This run uses the IHP SG13G2 PDK with a modified .lib file. The gates' delay, capacitance and power values were changed, so the results differ from those of the original IHP SG13G2. The other PDK files (.lef, .gds, wire RC) are unchanged.

==> src/rtl/masked_inv_pkg.sv <==
// Shared GF(2^2) arithmetic and share-slicing helpers for the masked GF(2^4) inverter.
// GF(2^2) uses polynomial basis w^2 = w + 1; GF(2^4) uses the normal basis {Y^4, Y}
// with Y^2 + Y + w = 0, so the inverse of {A, B} is {B*E, A*E}, E = (nu*(A^B)^2 ^ A*B)^-1.
package masked_inv_pkg;

    function automatic logic [1:0] gf4_mul(input logic [1:0] a, input logic [1:0] b);
        return {(a[1] & b[1]) ^ (a[1] & b[0]) ^ (a[0] & b[1]),
                (a[1] & b[1]) ^ (a[0] & b[0])};
    endfunction

    // nu * t^2 with nu = w collapses to a bit swap in this basis
    function automatic logic [1:0] gf4_sq_sc(input logic [1:0] t);
        return {t[0], t[1]};
    endfunction

    // squaring is the GF(2^2) inverse and is linear, so it is applied share-wise
    function automatic logic [1:0] gf4_sq(input logic [1:0] t);
        return {t[1], t[1] ^ t[0]};
    endfunction

    // one 2-bit mask per unordered share pair
    function automatic int rnd_width(input int shares);
        return shares * (shares - 1);
    endfunction

    // index of unordered pair (i, j), i < j
    function automatic int pair_idx(input int i, input int j, input int shares);
        int p;
        p = 0;
        for (int k = 0; k < i; k++) p = p + shares - 1 - k;
        return p + j - i - 1;
    endfunction

    function automatic logic [1:0] nib_hi(input logic [3:0] n);
        return n[3:2];
    endfunction

    function automatic logic [1:0] nib_lo(input logic [3:0] n);
        return n[1:0];
    endfunction

endpackage

==> src/rtl/masked_gf16_inverter_stream_dom_gf4_mul_en.sv <==
// One DOM GF(2^2) multiplier stage with enable and bubble clear.
// Registers hold the inner-domain (diagonal) and masked cross-domain terms;
// the output is the share-wise XOR compression of those registers.
module dom_gf4_mul_en
    import masked_inv_pkg::*;
#(
    parameter int SHARES = 2,
    parameter bit SQSC   = 1'b0
) (
    input  logic                         clk,
    input  logic                         rst_n,
    input  logic                         en,
    input  logic                         clr,
    input  logic [2*SHARES-1:0]          x,
    input  logic [2*SHARES-1:0]          y,
    input  logic [rnd_width(SHARES)-1:0] z,
    output logic [2*SHARES-1:0]          q
);

    localparam int TW = 2 * SHARES * SHARES;

    logic [TW-1:0] term_d, term_q;

    // next partial products: diagonal stays in its domain, cross terms get the pair mask
    always_comb begin
        term_d = term_q;
        if (en) begin
            for (int i = 0; i < SHARES; i++) begin
                for (int j = 0; j < SHARES; j++) begin
                    if (clr) begin
                        term_d[2*(i*SHARES+j) +: 2] = 2'b00;
                    end else if (i == j) begin
                        term_d[2*(i*SHARES+j) +: 2] = gf4_mul(x[2*i +: 2], y[2*i +: 2])
                            ^ (SQSC ? gf4_sq_sc(x[2*i +: 2] ^ y[2*i +: 2]) : 2'b00);
                    end else begin
                        term_d[2*(i*SHARES+j) +: 2] = gf4_mul(x[2*i +: 2], y[2*j +: 2])
                            ^ z[2*((i < j) ? pair_idx(i, j, SHARES) : pair_idx(j, i, SHARES)) +: 2];
                    end
                end
            end
        end
    end

    // term registers
    always_ff @(posedge clk or negedge rst_n) begin
        if (!rst_n) term_q <= '0;
        else        term_q <= term_d;
    end

    // compression of each output domain
    always_comb begin
        q = '0;
        for (int i = 0; i < SHARES; i++)
            for (int j = 0; j < SHARES; j++)
                q[2*i +: 2] = q[2*i +: 2] ^ term_q[2*(i*SHARES+j) +: 2];
    end

endmodule

==> src/rtl/masked_gf16_inverter_stream.sv <==
// Valid/ready streamed d-share DOM-masked GF(2^4) inverter, two register stages.
// Optional macro MASKED_INV_BUBBLE_CLEAR_EN: stage registers load zero shares for bubbles.
module masked_gf16_inverter_stream
    import masked_inv_pkg::*;
#(
    parameter int SHARES = 2
) (
    input  logic                         ClkxCI,
    input  logic                         RstxBI,
    input  logic                         InValidxSI,
    output logic                         InReadyxSO,
    input  logic [4*SHARES-1:0]          _XxDI,
    input  logic [rnd_width(SHARES)-1:0] _Zmul1xDI,
    input  logic [rnd_width(SHARES)-1:0] _Zmul2xDI,
    input  logic [rnd_width(SHARES)-1:0] _Zmul3xDI,
    output logic                         OutValidxSO,
    input  logic                         OutReadyxSI,
    output logic [4*SHARES-1:0]          _QxDO
);

    logic                  en, clr1, clr2;
    logic                  v1_d, v1_q, v2_d, v2_q;
    logic [4*SHARES-1:0]   x_d, x_q;
    logic [2*SHARES-1:0]   a_in, b_in, a_s1, b_s1, e_s1, e_inv, ae_s2, be_s2;

    assign en          = ~v2_q | OutReadyxSI;
    assign InReadyxSO  = en;
    assign OutValidxSO = v2_q;

`ifdef MASKED_INV_BUBBLE_CLEAR_EN
    assign clr1 = ~InValidxSI;
    assign clr2 = ~v1_q;
`else
    assign clr1 = 1'b0;
    assign clr2 = 1'b0;
`endif

    // valid pipeline and A/B share delay, all frozen while the output is stalled
    always_comb begin
        v1_d = v1_q;
        v2_d = v2_q;
        x_d  = x_q;
        if (en) begin
            v1_d = InValidxSI;
            v2_d = v1_q;
            x_d  = clr1 ? '0 : _XxDI;
        end
    end

    // pipeline registers
    always_ff @(posedge ClkxCI or negedge RstxBI) begin
        if (!RstxBI) begin
            v1_q <= 1'b0;
            v2_q <= 1'b0;
            x_q  <= '0;
        end else begin
            v1_q <= v1_d;
            v2_q <= v2_d;
            x_q  <= x_d;
        end
    end

    // share slicing, share-wise GF(2^2) inversion of E, output packing
    always_comb begin
        a_in  = '0;
        b_in  = '0;
        a_s1  = '0;
        b_s1  = '0;
        e_inv = '0;
        _QxDO = '0;
        for (int i = 0; i < SHARES; i++) begin
            a_in[2*i +: 2]  = nib_hi(_XxDI[4*i +: 4]);
            b_in[2*i +: 2]  = nib_lo(_XxDI[4*i +: 4]);
            a_s1[2*i +: 2]  = nib_hi(x_q[4*i +: 4]);
            b_s1[2*i +: 2]  = nib_lo(x_q[4*i +: 4]);
            e_inv[2*i +: 2] = gf4_sq(e_s1[2*i +: 2]);
            _QxDO[4*i +: 4] = {be_s2[2*i +: 2], ae_s2[2*i +: 2]};
        end
    end

    dom_gf4_mul_en #(.SHARES(SHARES), .SQSC(1'b1)) u_mul_e (
        .clk(ClkxCI), .rst_n(RstxBI), .en(en), .clr(clr1),
        .x(a_in), .y(b_in), .z(_Zmul1xDI), .q(e_s1)
    );

    dom_gf4_mul_en #(.SHARES(SHARES), .SQSC(1'b0)) u_mul_ae (
        .clk(ClkxCI), .rst_n(RstxBI), .en(en), .clr(clr2),
        .x(a_s1), .y(e_inv), .z(_Zmul2xDI), .q(ae_s2)
    );

    dom_gf4_mul_en #(.SHARES(SHARES), .SQSC(1'b0)) u_mul_be (
        .clk(ClkxCI), .rst_n(RstxBI), .en(en), .clr(clr2),
        .x(b_s1), .y(e_inv), .z(_Zmul3xDI), .q(be_s2)
    );

endmodule
==> config.mk <==
export PLATFORM = ihp-sg13g2
export DESIGN_NAME = masked_gf16_inverter_stream
export DESIGN_NICKNAME = d
export VERILOG_FILES = /design/src/rtl/masked_inv_pkg.sv /design/src/rtl/masked_gf16_inverter_stream_dom_gf4_mul_en.sv /design/src/rtl/masked_gf16_inverter_stream.sv
export SDC_FILE = /design/constraint.sdc
export NUM_CORES = 1
export LEC_CHECK = 0
export ABC_CLOCK_PERIOD_IN_PS = 1000
export BUFFER_PORTS_ARGS = -buffer_cell sg13g2_buf_2
export CAP_MARGIN = 0
export CORE_MARGIN = 25
export CORE_UTILIZATION = 45
export DETAILED_ROUTE_END_ITERATION = 10
export LIB_FILES = /design/modified/sg13g2_stdcell_typ_1p20V_25C.lib
export PLACE_DENSITY = 0.7
export SLEW_MARGIN = 20
export SYNTH_ARGS = -nofsm -noshare
export SYNTH_HDL_FRONTEND = slang
export SYNTH_SLANG_ARGS = --single-unit
==> constraint.sdc <==
create_clock -name ClkxCI -period 1 [get_ports ClkxCI]
set_clock_uncertainty 0.15 [all_clocks]
set_input_delay 0.1 -clock ClkxCI [delete_from_list [all_inputs] [get_ports ClkxCI]]
set_output_delay 0.1 -clock ClkxCI [all_outputs]
set_load 0.005 [all_outputs]
==> ihp-sg13g2_excerpts/config.mk <==
# From ihp-sg13g2/config.mk (excerpt)
# The design's config.mk overrides what is set with ?=.
export DONT_USE_CELLS += \
sg13g2_lgcp_1 \
sg13g2_sighold \
sg13g2_slgcp_1 \
sg13g2_dfrbp_2
export IO_PLACER_V ?= Metal2
export IO_PLACER_H ?= Metal3
export MIN_ROUTING_LAYER    ?= Metal2
export MAX_ROUTING_LAYER    ?= Metal5
==> ihp-sg13g2_excerpts/tech.lef <==
# From ihp-sg13g2/lef/sg13g2_tech.lef (excerpt)
LAYER Metal1
  TYPE ROUTING ;
  DIRECTION HORIZONTAL ;
  PITCH 0.42 ;
  WIDTH 0.16 ;
END Metal1
LAYER Metal2
  TYPE ROUTING ;
  DIRECTION VERTICAL ;
  PITCH 0.48 ;
  WIDTH 0.20 ;
END Metal2
LAYER Metal3
  TYPE ROUTING ;
  DIRECTION HORIZONTAL ;
  PITCH 0.42 ;
  WIDTH 0.20 ;
END Metal3
LAYER Metal4
  TYPE ROUTING ;
  DIRECTION VERTICAL ;
  PITCH 0.48 ;
  WIDTH 0.20 ;
END Metal4
LAYER Metal5
  TYPE ROUTING ;
  DIRECTION HORIZONTAL ;
  PITCH 0.42 ;
  WIDTH 0.20 ;
END Metal5
# From ihp-sg13g2/lef/sg13g2_stdcell.lef (excerpt)
SITE CoreSite
  CLASS CORE ;
  SIZE 0.48 BY 3.78 ;
END CoreSite
==> ihp-sg13g2_excerpts/setRC.tcl <==
# From ihp-sg13g2/setRC.tcl (excerpt)
# Resistance in kohm and capacitance in pF, per um of wire. Final timing uses extracted values instead.
set_layer_rc -layer Metal2 -resistance 2.53519E-03 -capacitance 1.69121E-04
set_layer_rc -layer Metal3 -resistance 1.54329E-03 -capacitance 1.82832E-04
set_layer_rc -layer Metal4 -resistance 6.31424E-04 -capacitance 1.66454E-04
set_layer_rc -layer Metal5 -resistance 6.84051E-04 -capacitance 8.57431E-05
set_wire_rc -signal -resistance 2.07259E-03 -capacitance 1.73072E-04
set_wire_rc -clock -resistance 2.48603E-03 -capacitance 1.44812E-04
==> ihp-sg13g2_excerpts/modified/cells.lib <==
/* modified .lib (not the original values) */
/* An excerpt, not the whole library; the values are the modified ones that the flow read. It holds,
   for a selection of cell families, the type with the most instances after synthesis (run 1). It
   also covers part of the worst setup path after layout (run 1). Some of that path's arcs have
   their delay table, with only the index points near the path's slews and loads. Of an arc's
   conditions, only those that set its delay on the path are kept. Further tables are examples, with
   their first few index points only. Everything else is left out. */
/* /design/modified/sg13g2_stdcell_typ_1p20V_25C.lib (modified) */
library (sg13g2_stdcell_typ_1p20V_25C) {
  delay_model : table_lookup;
  capacitive_load_unit (1,pf);
  leakage_power_unit : "1pW";
  time_unit : "1ns";
  voltage_unit : "1V";
  input_threshold_pct_fall : 50;
  input_threshold_pct_rise : 50;
  nom_voltage : 1.2;
  output_threshold_pct_fall : 50;
  output_threshold_pct_rise : 50;
  slew_lower_threshold_pct_fall : 20;
  slew_lower_threshold_pct_rise : 20;
  slew_upper_threshold_pct_fall : 80;
  slew_upper_threshold_pct_rise : 80;
  power_lut_template (POWER_7x7ds1) {
    variable_1 : input_transition_time;
    variable_2 : total_output_net_capacitance;
  }
  lu_table_template (TIMING_DELAY_7x7ds1) {
    variable_1 : input_net_transition;
    variable_2 : total_output_net_capacitance;
  }
  power_lut_template (passive_POWER_7x1ds1) {
    variable_1 : input_transition_time;
  }
  cell (sg13g2_a21oi_1) {
    area : 9.072;
    cell_leakage_power : 73.2653;
    pin (Y) {
      direction : "output";
      function : "!((A1*A2)+B1)";
      timing () {
        related_pin : "A2";
        timing_sense : negative_unate;
        timing_type : combinational;
        cell_fall (TIMING_DELAY_7x7ds1) {
          index_1 ("0.0186, 0.0966, 0.174");
          index_2 ("0.001, 0.0234");
          values ( \
            "0.0459127, 0.145155", \
            "0.0761515, 0.184362", \
            "0.0960287, 0.218319" \
          );
        }
      }
    }
    pin (A1) {
      direction : "input";
      capacitance : 0.00283308;
    }
    pin (A2) {
      direction : "input";
      capacitance : 0.00286652;
    }
    pin (B1) {
      direction : "input";
      capacitance : 0.00270559;
    }
  }
  cell (sg13g2_and2_1) {
    area : 9.072;
    cell_leakage_power : 88.0704;
    pin (X) {
      direction : "output";
      function : "(A*B)";
      timing () {
        related_pin : "A";
        timing_sense : positive_unate;
        timing_type : combinational;
        cell_rise (TIMING_DELAY_7x7ds1) {
          index_1 ("0.0186, 0.0966, 0.174");
          index_2 ("0.001, 0.0234");
          values ( \
            "0.0716013, 0.145889", \
            "0.106366, 0.181705", \
            "0.12918, 0.205411" \
          );
        }
      }
    }
    pin (A) {
      direction : "input";
      capacitance : 0.00269511;
    }
    pin (B) {
      direction : "input";
      capacitance : 0.00268829;
    }
  }
  cell (sg13g2_buf_2) {
    area : 9.072;
    cell_leakage_power : 150.682;
    pin (X) {
      direction : "output";
      function : "A";
      timing () {
        related_pin : "A";
        timing_sense : positive_unate;
        timing_type : combinational;
        cell_rise (TIMING_DELAY_7x7ds1) {
          index_1 ("0.0186, 0.0966");
          index_2 ("0.001, 0.0468");
          values ( \
            "0.0532649, 0.119892", \
            "0.088833, 0.156487" \
          );
        }
      }
    }
    pin (A) {
      direction : "input";
      capacitance : 0.00206922;
    }
  }
  cell (sg13g2_dfrbpq_1) {
    area : 48.9888;
    cell_leakage_power : 342.046;
    pin (Q) {
      direction : "output";
      function : "IQ";
    }
    pin (CLK) {
      direction : "input";
      capacitance : 0.00216035;
      internal_power () {
        rise_power (passive_POWER_7x1ds1) {
          index_1 ("0.0186, 0.0966");
          values ( \
            "0.0135876, 0.0131124" \
          );
        }
      }
    }
    pin (D) {
      direction : "input";
      capacitance : 0.0011073;
    }
    pin (RESET_B) {
      direction : "input";
      capacitance : 0.00396759;
    }
    ff (IQ,IQN) {
      clear : "RESET_B'";
      clocked_on : "CLK";
      next_state : "D";
    }
  }
  cell (sg13g2_dfrbpq_2) {
    area : 50.8032;
    pin (Q) {
      direction : "output";
      function : "IQ";
      timing () {
        related_pin : "CLK";
        timing_sense : non_unate;
        timing_type : rising_edge;
        cell_rise (TIMING_DELAY_7x7ds1) {
          index_1 ("0.0186, 0.0966");
          index_2 ("0.001, 0.0468");
          values ( \
            "0.197625, 0.282309", \
            "0.241933, 0.326606" \
          );
        }
      }
    }
    pin (CLK) {
      direction : "input";
      capacitance : 0.00216767;
    }
    pin (D) {
      direction : "input";
      capacitance : 0.00111016;
    }
    pin (RESET_B) {
      direction : "input";
      capacitance : 0.00400196;
    }
    ff (IQ,IQN) {
      clear : "RESET_B'";
      clocked_on : "CLK";
      next_state : "D";
    }
  }
  cell (sg13g2_inv_1) {
    area : 5.4432;
    cell_leakage_power : 54.8128;
    pin (Y) {
      direction : "output";
      function : "!(A)";
      timing () {
        related_pin : "A";
        timing_sense : negative_unate;
        timing_type : combinational;
        cell_rise (TIMING_DELAY_7x7ds1) {
          index_1 ("0.0186, 0.0966, 0.174");
          index_2 ("0.001, 0.0234, 0.039");
          values ( \
            "0.01748, 0.0721624, 0.108916", \
            "0.0338584, 0.108272, 0.146491", \
            "0.0420404, 0.136876, 0.179551" \
          );
        }
      }
    }
    pin (A) {
      direction : "input";
      capacitance : 0.00243733;
    }
  }
  cell (sg13g2_mux2_1) {
    area : 18.144;
    cell_leakage_power : 150.267;
    pin (X) {
      direction : "output";
      function : "(!S*A0)+(S*A1)";
      timing () {
        related_pin : "A0";
        timing_sense : positive_unate;
        timing_type : combinational;
        cell_rise (TIMING_DELAY_7x7ds1) {
          index_1 ("0.0186, 0.0966");
          index_2 ("0.001, 0.0234, 0.039");
          values ( \
            "0.0738744, 0.139909, 0.181417", \
            "0.107082, 0.173428, 0.215026" \
          );
        }
      }
    }
    pin (A0) {
      direction : "input";
      capacitance : 0.00219663;
    }
    pin (A1) {
      direction : "input";
      capacitance : 0.00227884;
    }
    pin (S) {
      direction : "input";
      capacitance : 0.00398974;
    }
  }
  cell (sg13g2_nand2_1) {
    area : 7.2576;
    cell_leakage_power : 50.3723;
    pin (Y) {
      direction : "output";
      function : "!(A*B)";
      timing () {
        related_pin : "A";
        timing_sense : negative_unate;
        timing_type : combinational;
        cell_rise (TIMING_DELAY_7x7ds1) {
          index_1 ("0.0186, 0.0966, 0.174");
          index_2 ("0.001, 0.0234");
          values ( \
            "0.0179472, 0.0686196", \
            "0.0345274, 0.102315", \
            "0.0428016, 0.129013" \
          );
        }
      }
      internal_power () {
        related_pin : "B";
        rise_power (POWER_7x7ds1) {
          index_1 ("0.0186, 0.0966");
          index_2 ("0.001, 0.0234, 0.039");
          values ( \
            "0.00222505, 0.00239335, 0.00236519", \
            "0.00205104, 0.00223807, 0.002244" \
          );
        }
      }
    }
    pin (A) {
      direction : "input";
      capacitance : 0.00242418;
    }
    pin (B) {
      direction : "input";
      capacitance : 0.00250162;
    }
  }
  cell (sg13g2_nor4_1) {
    area : 10.8864;
    cell_leakage_power : 85.7951;
    pin (Y) {
      direction : "output";
      function : "!(A+B+C+D)";
    }
    pin (A) {
      direction : "input";
      capacitance : 0.00215046;
    }
    pin (B) {
      direction : "input";
      capacitance : 0.00216216;
    }
    pin (C) {
      direction : "input";
      capacitance : 0.00214008;
    }
    pin (D) {
      direction : "input";
      capacitance : 0.00203946;
    }
  }
  cell (sg13g2_nor4_2) {
    area : 21.7728;
    pin (Y) {
      direction : "output";
      function : "!(A+B+C+D)";
      timing () {
        related_pin : "A";
        timing_sense : negative_unate;
        timing_type : combinational;
        cell_fall (TIMING_DELAY_7x7ds1) {
          index_1 ("0.0966, 0.174");
          index_2 ("0.001, 0.0468");
          values ( \
            "0.0570921, 0.122738", \
            "0.0763283, 0.157873" \
          );
        }
      }
    }
    pin (A) {
      direction : "input";
      capacitance : 0.00414639;
    }
    pin (B) {
      direction : "input";
      capacitance : 0.00411636;
    }
    pin (C) {
      direction : "input";
      capacitance : 0.00408388;
    }
    pin (D) {
      direction : "input";
      capacitance : 0.00398446;
    }
  }
  cell (sg13g2_o21ai_1) {
    area : 9.072;
    cell_leakage_power : 87.3816;
    pin (Y) {
      direction : "output";
      function : "!((A1+A2)*B1)";
      timing () {
        related_pin : "A1";
        timing_sense : negative_unate;
        timing_type : combinational;
        cell_rise (TIMING_DELAY_7x7ds1) {
          index_1 ("0.0186, 0.0966, 0.174");
          index_2 ("0.001, 0.0234");
          values ( \
            "0.0701836, 0.234808", \
            "0.100116, 0.268834", \
            "0.119578, 0.297953" \
          );
        }
      }
      internal_power () {
        related_pin : "B1";
        rise_power (POWER_7x7ds1) {
          index_1 ("0.0186, 0.0966, 0.174");
          index_2 ("0.001, 0.0234, 0.039");
          values ( \
            "0.00252016, 0.0032844, 0.00327306", \
            "0.00229194, 0.00293317, 0.00299116", \
            "0.00251259, 0.00271791, 0.00292082" \
          );
        }
      }
    }
    pin (A1) {
      direction : "input";
      capacitance : 0.00273096;
    }
    pin (A2) {
      direction : "input";
      capacitance : 0.00270589;
    }
    pin (B1) {
      direction : "input";
      capacitance : 0.0025998;
    }
  }
  cell (sg13g2_xor2_1) {
    area : 14.5152;
    cell_leakage_power : 134.916;
    pin (X) {
      direction : "output";
      function : "(A^B)";
      timing () {
        related_pin : "A";
        timing_sense : positive_unate;
        timing_type : combinational;
        when : "!B";
        cell_rise (TIMING_DELAY_7x7ds1) {
          index_1 ("0.0186, 0.0966, 0.174");
          index_2 ("0.001, 0.0234, 0.039");
          values ( \
            "0.0481297, 0.137779, 0.198381", \
            "0.0728303, 0.162025, 0.222778", \
            "0.08952, 0.178292, 0.238925" \
          );
        }
      }
    }
    pin (A) {
      direction : "input";
      capacitance : 0.00488348;
    }
    pin (B) {
      direction : "input";
      capacitance : 0.00436527;
    }
  }
}
Results with the modified .lib:
* Use of the excerpt's cells after synthesis (run 1) *
instances and area
  cell                           count  area (um^2)
  nand2_1                        38     275.8
  dfrbpq_1                       34     1665.6
  o21ai_1                        26     235.9
  inv_1                          20     108.9
  a21oi_1                        19     172.4
  xor2_1                         14     203.2
  nor4_1                         11     119.8
  buf_2                          11     99.8
  mux2_1                         9      163.3
  and2_1                         6      54.4
  nor4_2                         1      21.8
  types not in the excerpt (14)  91     997.7
  total                          280    4118.5

* Worst setup path after layout (run 1), arc by arc *
Extracted parasitics: loads include the wires, and delays are computed at the effective capacitance, not at the whole load.

start of the path
  path type = reg-to-reg
  launch clock arrival = 0.2033 ns

arc by arc
  cell      arc     edges       input wire delay (ns)  input transition (ns)  fanout  load (pF)  arc delay (ns)  arrival at the output (ns)
  dfrbpq_2  CLK->Q  rise->rise  0.0000                 0.0351                 3       0.0187     0.2395          0.4429
  xor2_1    A->X    rise->rise  0.0003                 0.0594                 2       0.0129     0.1084          0.5516
  buf_2     A->X    rise->rise  0.0001                 0.0876                 5       0.0223     0.1160          0.6677
  a21oi_1   A2->Y   rise->fall  0.0002                 0.0539                 2       0.0140     0.1195          0.7875
  nor4_2    C->Y    fall->rise  0.0001                 0.1078                 1       0.0097     0.1583          0.9459
  nor4_2    A->Y    rise->fall  0.0002                 0.1346                 1       0.0024     0.0687          1.0148

end of the path
  data arrival time = 1.0148 ns
  data required time = 0.9165 ns
  path slack = -0.0983 ns

Results with the modified .lib:
==> flow_summary_export.csv, run 1 <==
group,metric,value,unit
status,outcome,"finished with violations",
status,violations,"hold timing, setup timing",
setup_path,crit_path_max_incr_delay,0.24,ns
setup_path,crit_slowest_cell,"dfrbpq_2",
flow_run,maxCapViolCount,0,
synthesis,synth.distinct_cells,25,
finish,area_delta_synth_final,35.4,%
floorplan,core.rowCount,24,
cts,root_buffer,"buf_4",
global_routing,grt_max_degree,9,
setup_path,critical_path_arrival,1.01,ns
setup_path,crit_fanout,5,
place,place_area,4630,µm²
synthesis,ys_ff_latch,34,
sta,fmaxAchievable,0.911,GHz
finish,drive_above_1_share,23.8,%
sta,drv_fanout,0,
cts,hold_buffers,11,
setup_path,path_buf_inv,1,
setup_path,critical_path.top_delay_family,"flip-flops",
place,gp_congestion,0.525,
global_routing,first_global_vias,2240,
detailed_routing,wl,8770,µm
detailed_routing,num_vias,2245,
detailed_routing,drt_first_iter_violations,98,
global_routing,grt_pass1_wl,13100,µm
detailed_routing,ant_nets,0,
sta,report.final.slew_viol_count,0,
cts,cts_tree,"built",
sta,fin_crit,1.10,ns
min_path,hold_path.class,"in -> reg",
sta,hold_violations,1,
global_routing,antenna_found_initial,0,
setup_path,cp-start-kind,"flip-flop",
global_routing,track_usage,5.41,%
pwr,p_per_area,1030,nW/µm²
synthesis,avgSynthCellArea,14.7,µm²
setup_path,critPathKind,"reg -> reg",
detailed_routing,viasPerCell,5.76,
sta,timing.final.crit_share,110,%
floorplan,num_io_pins,28,
floorplan,fp.dieW,146,µm
synthesis,synth_nets,298,
finish,fin_util,64.7,%
detailed_routing,wl_per_cell,22.5,µm
floorplan,die_y,146,µm
detailed_routing,drt_pass1_iterations,4,
floorplan,start_util,47.8,%
finish,seq_area,1670,µm²
floorplan,taps,0,
floorplan,coreArea,8620,µm²
min_path,hold_start,"OutReadyxSI",
setup_path,reg2reg_from,"u_mul_e.term_q[5]",
pwr,leakage,196,nW
sta,max_slew_margin,91.4,%
synthesis,yosys_warnings,1,
sta,worst_slack,-0.0983,ns
setup_path,startpoint,"u_mul_e.term_q[5]",
synthesis,synth_area,4120,µm²
finish,final_net_count,404,
cts,path_clk_slew,0.04,ns
finish,fillers,439,
global_routing,overflow,0,
finish,fin_area,5580,µm²
setup_path,crit_path_end_kind,"flip-flop",
setup_path,cp_cell_sequence,"xor2_1, buf_2, a21oi_1, nor4_2, nor4_2",
synthesis,synthCells,280,
detailed_routing,drc,0,
floorplan,die-area,21200,µm²
cts,max-clock-path-buffers,2,
sta,worst_pin_slew,0.215,ns
pwr,p_total,5.75,mW
cts,numCtsBuffers,9,
sta,holdWs,-0.0292,ns
place,dp_hpwl,6180,µm
sta,setup_violations,15,
cts,htree_levels,3,
pwr,peakVddDrop,14.8,mV
setup_path,crit_top_cell,"nor4_2",
finish,multi_input_area,2270,µm²
finish,diodes,0,
cts,insertion_delay,0.21,ns
sta,rsz0062_at_grt,"true",
setup_path,cp.required,0.92,ns
place,io_buffers,27,
synthesis,synth-seq-area-share,40.4,%
cts,clock_sinks,34,
## report_power, final
group / total (mW) / switching (mW) / internal, mW
Sequential: 2.97 / 0.146 / 2.83
Clock: 0.691 / 0.294 / 0.397
Combinational: 2.09 / 0.779 / 1.31
## per-stage QoR
stage / cells / setup slack [ns] / TNS, ns
global placement: 350 / -0.0341 / -0.233
finish: 390 / -0.0983 / -0.795
detailed placement: 350 / -0.0636 / -0.539
global route: 390 / -0.174 / -1.89
floorplan: 280 / 0.000737 / 0
CTS: 380 / -0.0541 / -0.445
## routing by layer
layer / vias up / track usage [%] / wire, µm
Metal1: 1207 / - / -
Metal2: 1007 / 13.2 / 4870
Metal3: 31 / 8.77 / 3700
Metal4: 0 / 0.107 / 205
Metal5: - / 0 / 0
## repair_timing
| item | 4_1_cts | 5_1_grt |
|---|---|---|
| setup buffers | 4 | 11 |
| pin swaps | 11 | 30 |
| hold endpoints to repair | 16 | 1 |
| setup endpoints to repair | 18 | 22 |
| gates cloned | 0 | 0 |
| resized for setup | 16 | 55 |
## synth_stat cells, drive strengths merged
library cell  number  area share (%)
a21o               4             1.2
a21oi             19             4.2
a221oi             9             3.2
a22oi              6             1.6
and2               6             1.3
and3               2            0.62
buf               22             5.7
dfrbpq            34              40
inv               20             2.6
mux2               9             4.0
nand2             38             6.7
nand2b             6             1.3
nand3             12             2.6
nor2              11             1.9
nor2b              7             1.6
nor3              10             2.2
nor4              12             3.4
o21ai             26             5.7
xnor2             13             4.6
xor2              14             4.9
## final cells by class
| type | instances | share of cell area [%] |
|---|---|---|
| multi-input cells | 204 | 40.7 |
| repair buffers | 117 | 24.3 |
| flip-flops and latches | 34 | 30.0 |
| inverters | 20 | 2.05 |
| clock buffers | 9 | 2.34 |
| clock inverters | 6 | 0.586 |
## worst paths after layout
| path | slack [ns] | end | depth (start not counted) |
|---|---|---|---|
| setup / recovery | -0.1 | u_mul_be.term_q[2] | 5 |
| hold / removal | -0.03 | x_q[7] | 4 |
| setup reg to reg | -0.1 | u_mul_be.term_q[2] | 5 |
| hold reg to reg | 0.15 | OutValidxSO | 1 |
| max in group asynchronous | 0.09 | u_mul_be.term_q[7] | 3 |
| min in group asynchronous | 0.33 | u_mul_e.term_q[5] | 2 |
## registers in the layout, indices dropped and copies added, names as in the netlist
signal and count:
OutValidxSO 1, u_mul_ae.term_q 8, u_mul_be.term_q 8, u_mul_e.term_q 8
v1_q 1, x_q 8
## cells by family after synthesis
| logic type | after synthesis | share of synthesized area [%] |
|---|---|---|
| AO/OA/AOI/OAI | 64 | 15.9 |
| XOR/XNOR | 27 | 9.52 |
| buffers and inverters | 42 | 8.37 |
| flip-flops | 34 | 40.4 |
| multiplexers | 9 | 3.96 |
| AND/OR/NAND/NOR | 104 | 21.8 |
## layout by cell type, fill, tap and decap left out
| master | n |
|---|---|
| dfrbpq_2 | 5 |
| nor4_2 | 8 |
| a221oi_1 | 9 |
| a22oi_1 | 6 |
| inv_4 | 1 |
| a21o_1 | 4 |
| buf_16 | 1 |
| nor3_1 | 4 |
| nand2_1 | 33 |
| mux2_1 | 9 |
| nand2b_1 | 6 |
| and3_1 | 2 |
| xnor2_1 | 13 |
| nand2_2 | 5 |
| inv_1 | 25 |
| a21oi_1 | 15 |
| nor2_1 | 11 |
| buf_1 | 52 |
| buf_4 | 11 |
| dfrbpq_1 | 29 |
| and2_1 | 6 |
| buf_2 | 33 |
| nand3_1 | 12 |
| nor4_1 | 4 |
| nor2b_2 | 1 |
| nor2b_1 | 6 |
| xor2_1 | 14 |
| o21ai_1 | 26 |
| nor3_2 | 6 |
| a21oi_2 | 4 |
| buf_8 | 18 |
| dlygate4sd3_1 | 11 |
## worst reg2reg max path, delay by kind of cell (launching register included)
kind | cells | stage delay, ns
AOI/OAI and AO/OA | 1 | 0.12
xor gates and xnor gates | 1 | 0.11
buffers and inverters | 1 | 0.12
DFF | 1 | 0.24
and+or+nand+nor | 2 | 0.23
No activity file was read; power rests on OpenSTA's default activity.
==> run 2: changes to the inputs <==
CORE_ASPECT_RATIO = 2   (was unset)
Results with the modified .lib:
==> run 2 against run 1 <==
The run ends with setup timing unresolved. Setup slack worse by 0.036 ns. Power increased by 0.71%. Wire length is 2.5% higher. Final area rose by 2.6%. Via count is 4.9% higher. Critical path depth is 1 higher.
==> flow_summary_export.csv, run 2 (synthesized netlist as in run 1, its figures left out) <==
group,metric,value,unit
cts,htree_levels,3,
floorplan,coreArea,8890,µm²
cts,insertion_delay,0.20,ns
floorplan,fp.dieW,118,µm
detailed_routing,drc,0,
sta,fin_crit,1.13,ns
pwr,power_frac_seq,51.3,%
pwr,power.internal,4.59,mW
status,outcome,"finished with violations",
sta,drv_fanout,0,
floorplan,taps,0,
min_path,hold_path_depth,4,
cts,path_clk_slew,0.03,ns
detailed_routing,wl_metal4,1220,µm
setup_path,critical_path_arrival,1.02,ns
global_routing,grt_pass1_wl,13200,µm
sta,worst_pin_slew,0.255,ns
detailed_routing,ant_nets,0,
cts,clock_sinks,34,
finish,diodes,0,
global_routing,first_global_vias,2155,
cts,cts_tree,"built",
finish,layout_commonest_cell,"buf_1",
place,dp_hpwl,6730,µm
global_routing,overflow,0,
finish,final_net_count,408,
pwr,p_comb_share,37.3,%
sta,holdWs,0.0193,ns
setup_path,r2r_setup_slack,-0.13,ns
setup_path,crit_slowest_cell,"dfrbpq_2",
pwr,clkPwrFrac,11.4,%
detailed_routing,dr_wl_metal3,2740,µm
finish,drive_above_1_share,27.4,%
cts,max-clock-path-buffers,2,
cts,root_buffer,"buf_4",
setup_path,crit_path_end_kind,"flip-flop",
sta,hold_violations,0,
pwr,leakage,206,nW
detailed_routing,top_layer_used,"Metal4",
pwr,peakVddDrop,30.0,mV
floorplan,start_util,46.3,%
floorplan,core.rowCount,35,
sta,fin_setup_tns,-1.07,ns
min_path,hold_start,"_XxDI[7]",
min_path,hold_path_end,"x_q[7]",
setup_path,cp_cell_sequence,"xor2_1, buf_8, buf_1, nand3_1, and2_1, a221oi_1",
detailed_routing,drt_first_iter_violations,154,
detailed_routing,num_vias,2356,
cts,numCtsBuffers,9,
min_path,hold_path.class,"in -> reg",
place,pre_cts_ws,-0.0806,ns
setup_path,cp.required,0.89,ns
setup_path,rr_worst_depth,6,
floorplan,num_io_pins,28,
detailed_routing,drt_pass1_iterations,4,
global_routing,grt_max_degree,9,
global_routing,antenna_found_initial,0,
detailed_routing,wl_per_cell,22.8,µm
place,io_buffers,27,
global_routing,track_usage,5.61,%
sta,timing.final.crit_share,113,%
detailed_routing,wl,8990,µm
sta,max_slew_margin,89.8,%
sta,setup_violations,20,
finish,area_delta_synth_final,38.9,%
finish,fin_util,64.3,%
setup_path,cp-start-kind,"flip-flop",
setup_path,r2r_end,"u_mul_be.term_q[3]",
pwr,p_per_area,1010,nW/µm²
setup_path,reg2reg_from,"u_mul_e.term_q[4]",
setup_path,critPathKind,"reg -> reg",
setup_path,crit_fanout,6,
detailed_routing,viasPerCell,5.98,
place,gp_congestion,0.508,
finish,layout_common_cells,"buf_1 (47), buf_2 (43), dfrbpq_1 (28)",
flow_run,maxCapViolCount,0,
status,violations,"setup timing",
detailed_routing,metal2Wirelength,5040,µm
floorplan,die_y,185,µm
pwr,switching_power,1.20,mW
sta,report.final.slew_viol_count,0,
sta,worst_slack,-0.134,ns
floorplan,die-area,21800,µm²
pwr,netSwitchingFraction,20.7,%
finish,fillers,446,
setup_path,crit_path_max_incr_delay,0.23,ns
sta,rsz0062_at_grt,"true",
sta,fmaxAchievable,0.882,GHz
run 2: cell types whose count changed in the layout (fill, tap and decap cells not counted), sizes merged:
cell,change
buf,+5
dlygate4sd3,-1
run 2: layout make-up:
type,count,area [µm²],area share (%)
multi-input combinational,204,2250,39.4
sequential,34,1680,29.3
timing repair buffer,121,1510,26.4
clock buffer,9,131,2.28
inverter,20,114,2.00
clock inverter,6,32.7,0.571
run 2: worst max-delay path, delay by kind of cell, from the launching register on:
family	cells	cell delay (ns)
xor+xnor	1	0.11
buf+inv	2	0.18
flops	1	0.23
simple gates	2	0.19
compound gates	1	0.11
run 2: worst max path at each step:
stage / to / depth (start not counted) / startpoint / slack (ns)
final: u_mul_be.term_q[3] / 6 / u_mul_e.term_q[4] / -0.13
after global routing: u_mul_be.term_q[3] / 6 / u_mul_e.term_q[4] / -0.20
after CTS: u_mul_ae.term_q[2] / 4 / u_mul_e.term_q[7] / -0.05
after detailed placement: u_mul_ae.term_q[2] / 4 / u_mul_e.term_q[5] / -0.08
after global placement: u_mul_ae.term_q[4] / 5 / u_mul_e.term_q[1] / -0.04
after floorplan: u_mul_ae.term_q[3] / 5 / u_mul_e.term_q[5] / 0.0007
run 2: repair_timing:
action,in CTS,in global routing
gates resized for setup,29,53
endpoints found under the setup margin,19,33
hold endpoints to repair,13,0
setup buffers,4,11
hold buffers,10,0
pin swaps,15,22
run 2: layer usage:
layer,up-vias,track usage (%)
Metal2,1015,17.5
Metal1,1210,-
Metal4,0,0.547
Metal5,-,0
Metal3,131,6.02
run 2: per-stage QoR:
stage                     power, mW  cell area, µm²  std cells
after global routing           6.09            5720        394
after detailed placement       4.65            4670        354
after floorplan                4.06            4130        280
final                          5.79            5720        394
after global placement         4.61            4670        354
after CTS                      5.49            5200        383
run 2: power groups by stage:
stage                     logic (mW)  clock network [mW]  registers [mW]
after floorplan                 1.14                   0            2.93
after global placement          1.64                   0            2.97
after detailed placement        1.67                   0            2.98
after CTS                       1.85               0.680            2.97
after global routing            2.35               0.749            2.99
final                           2.16               0.660            2.97
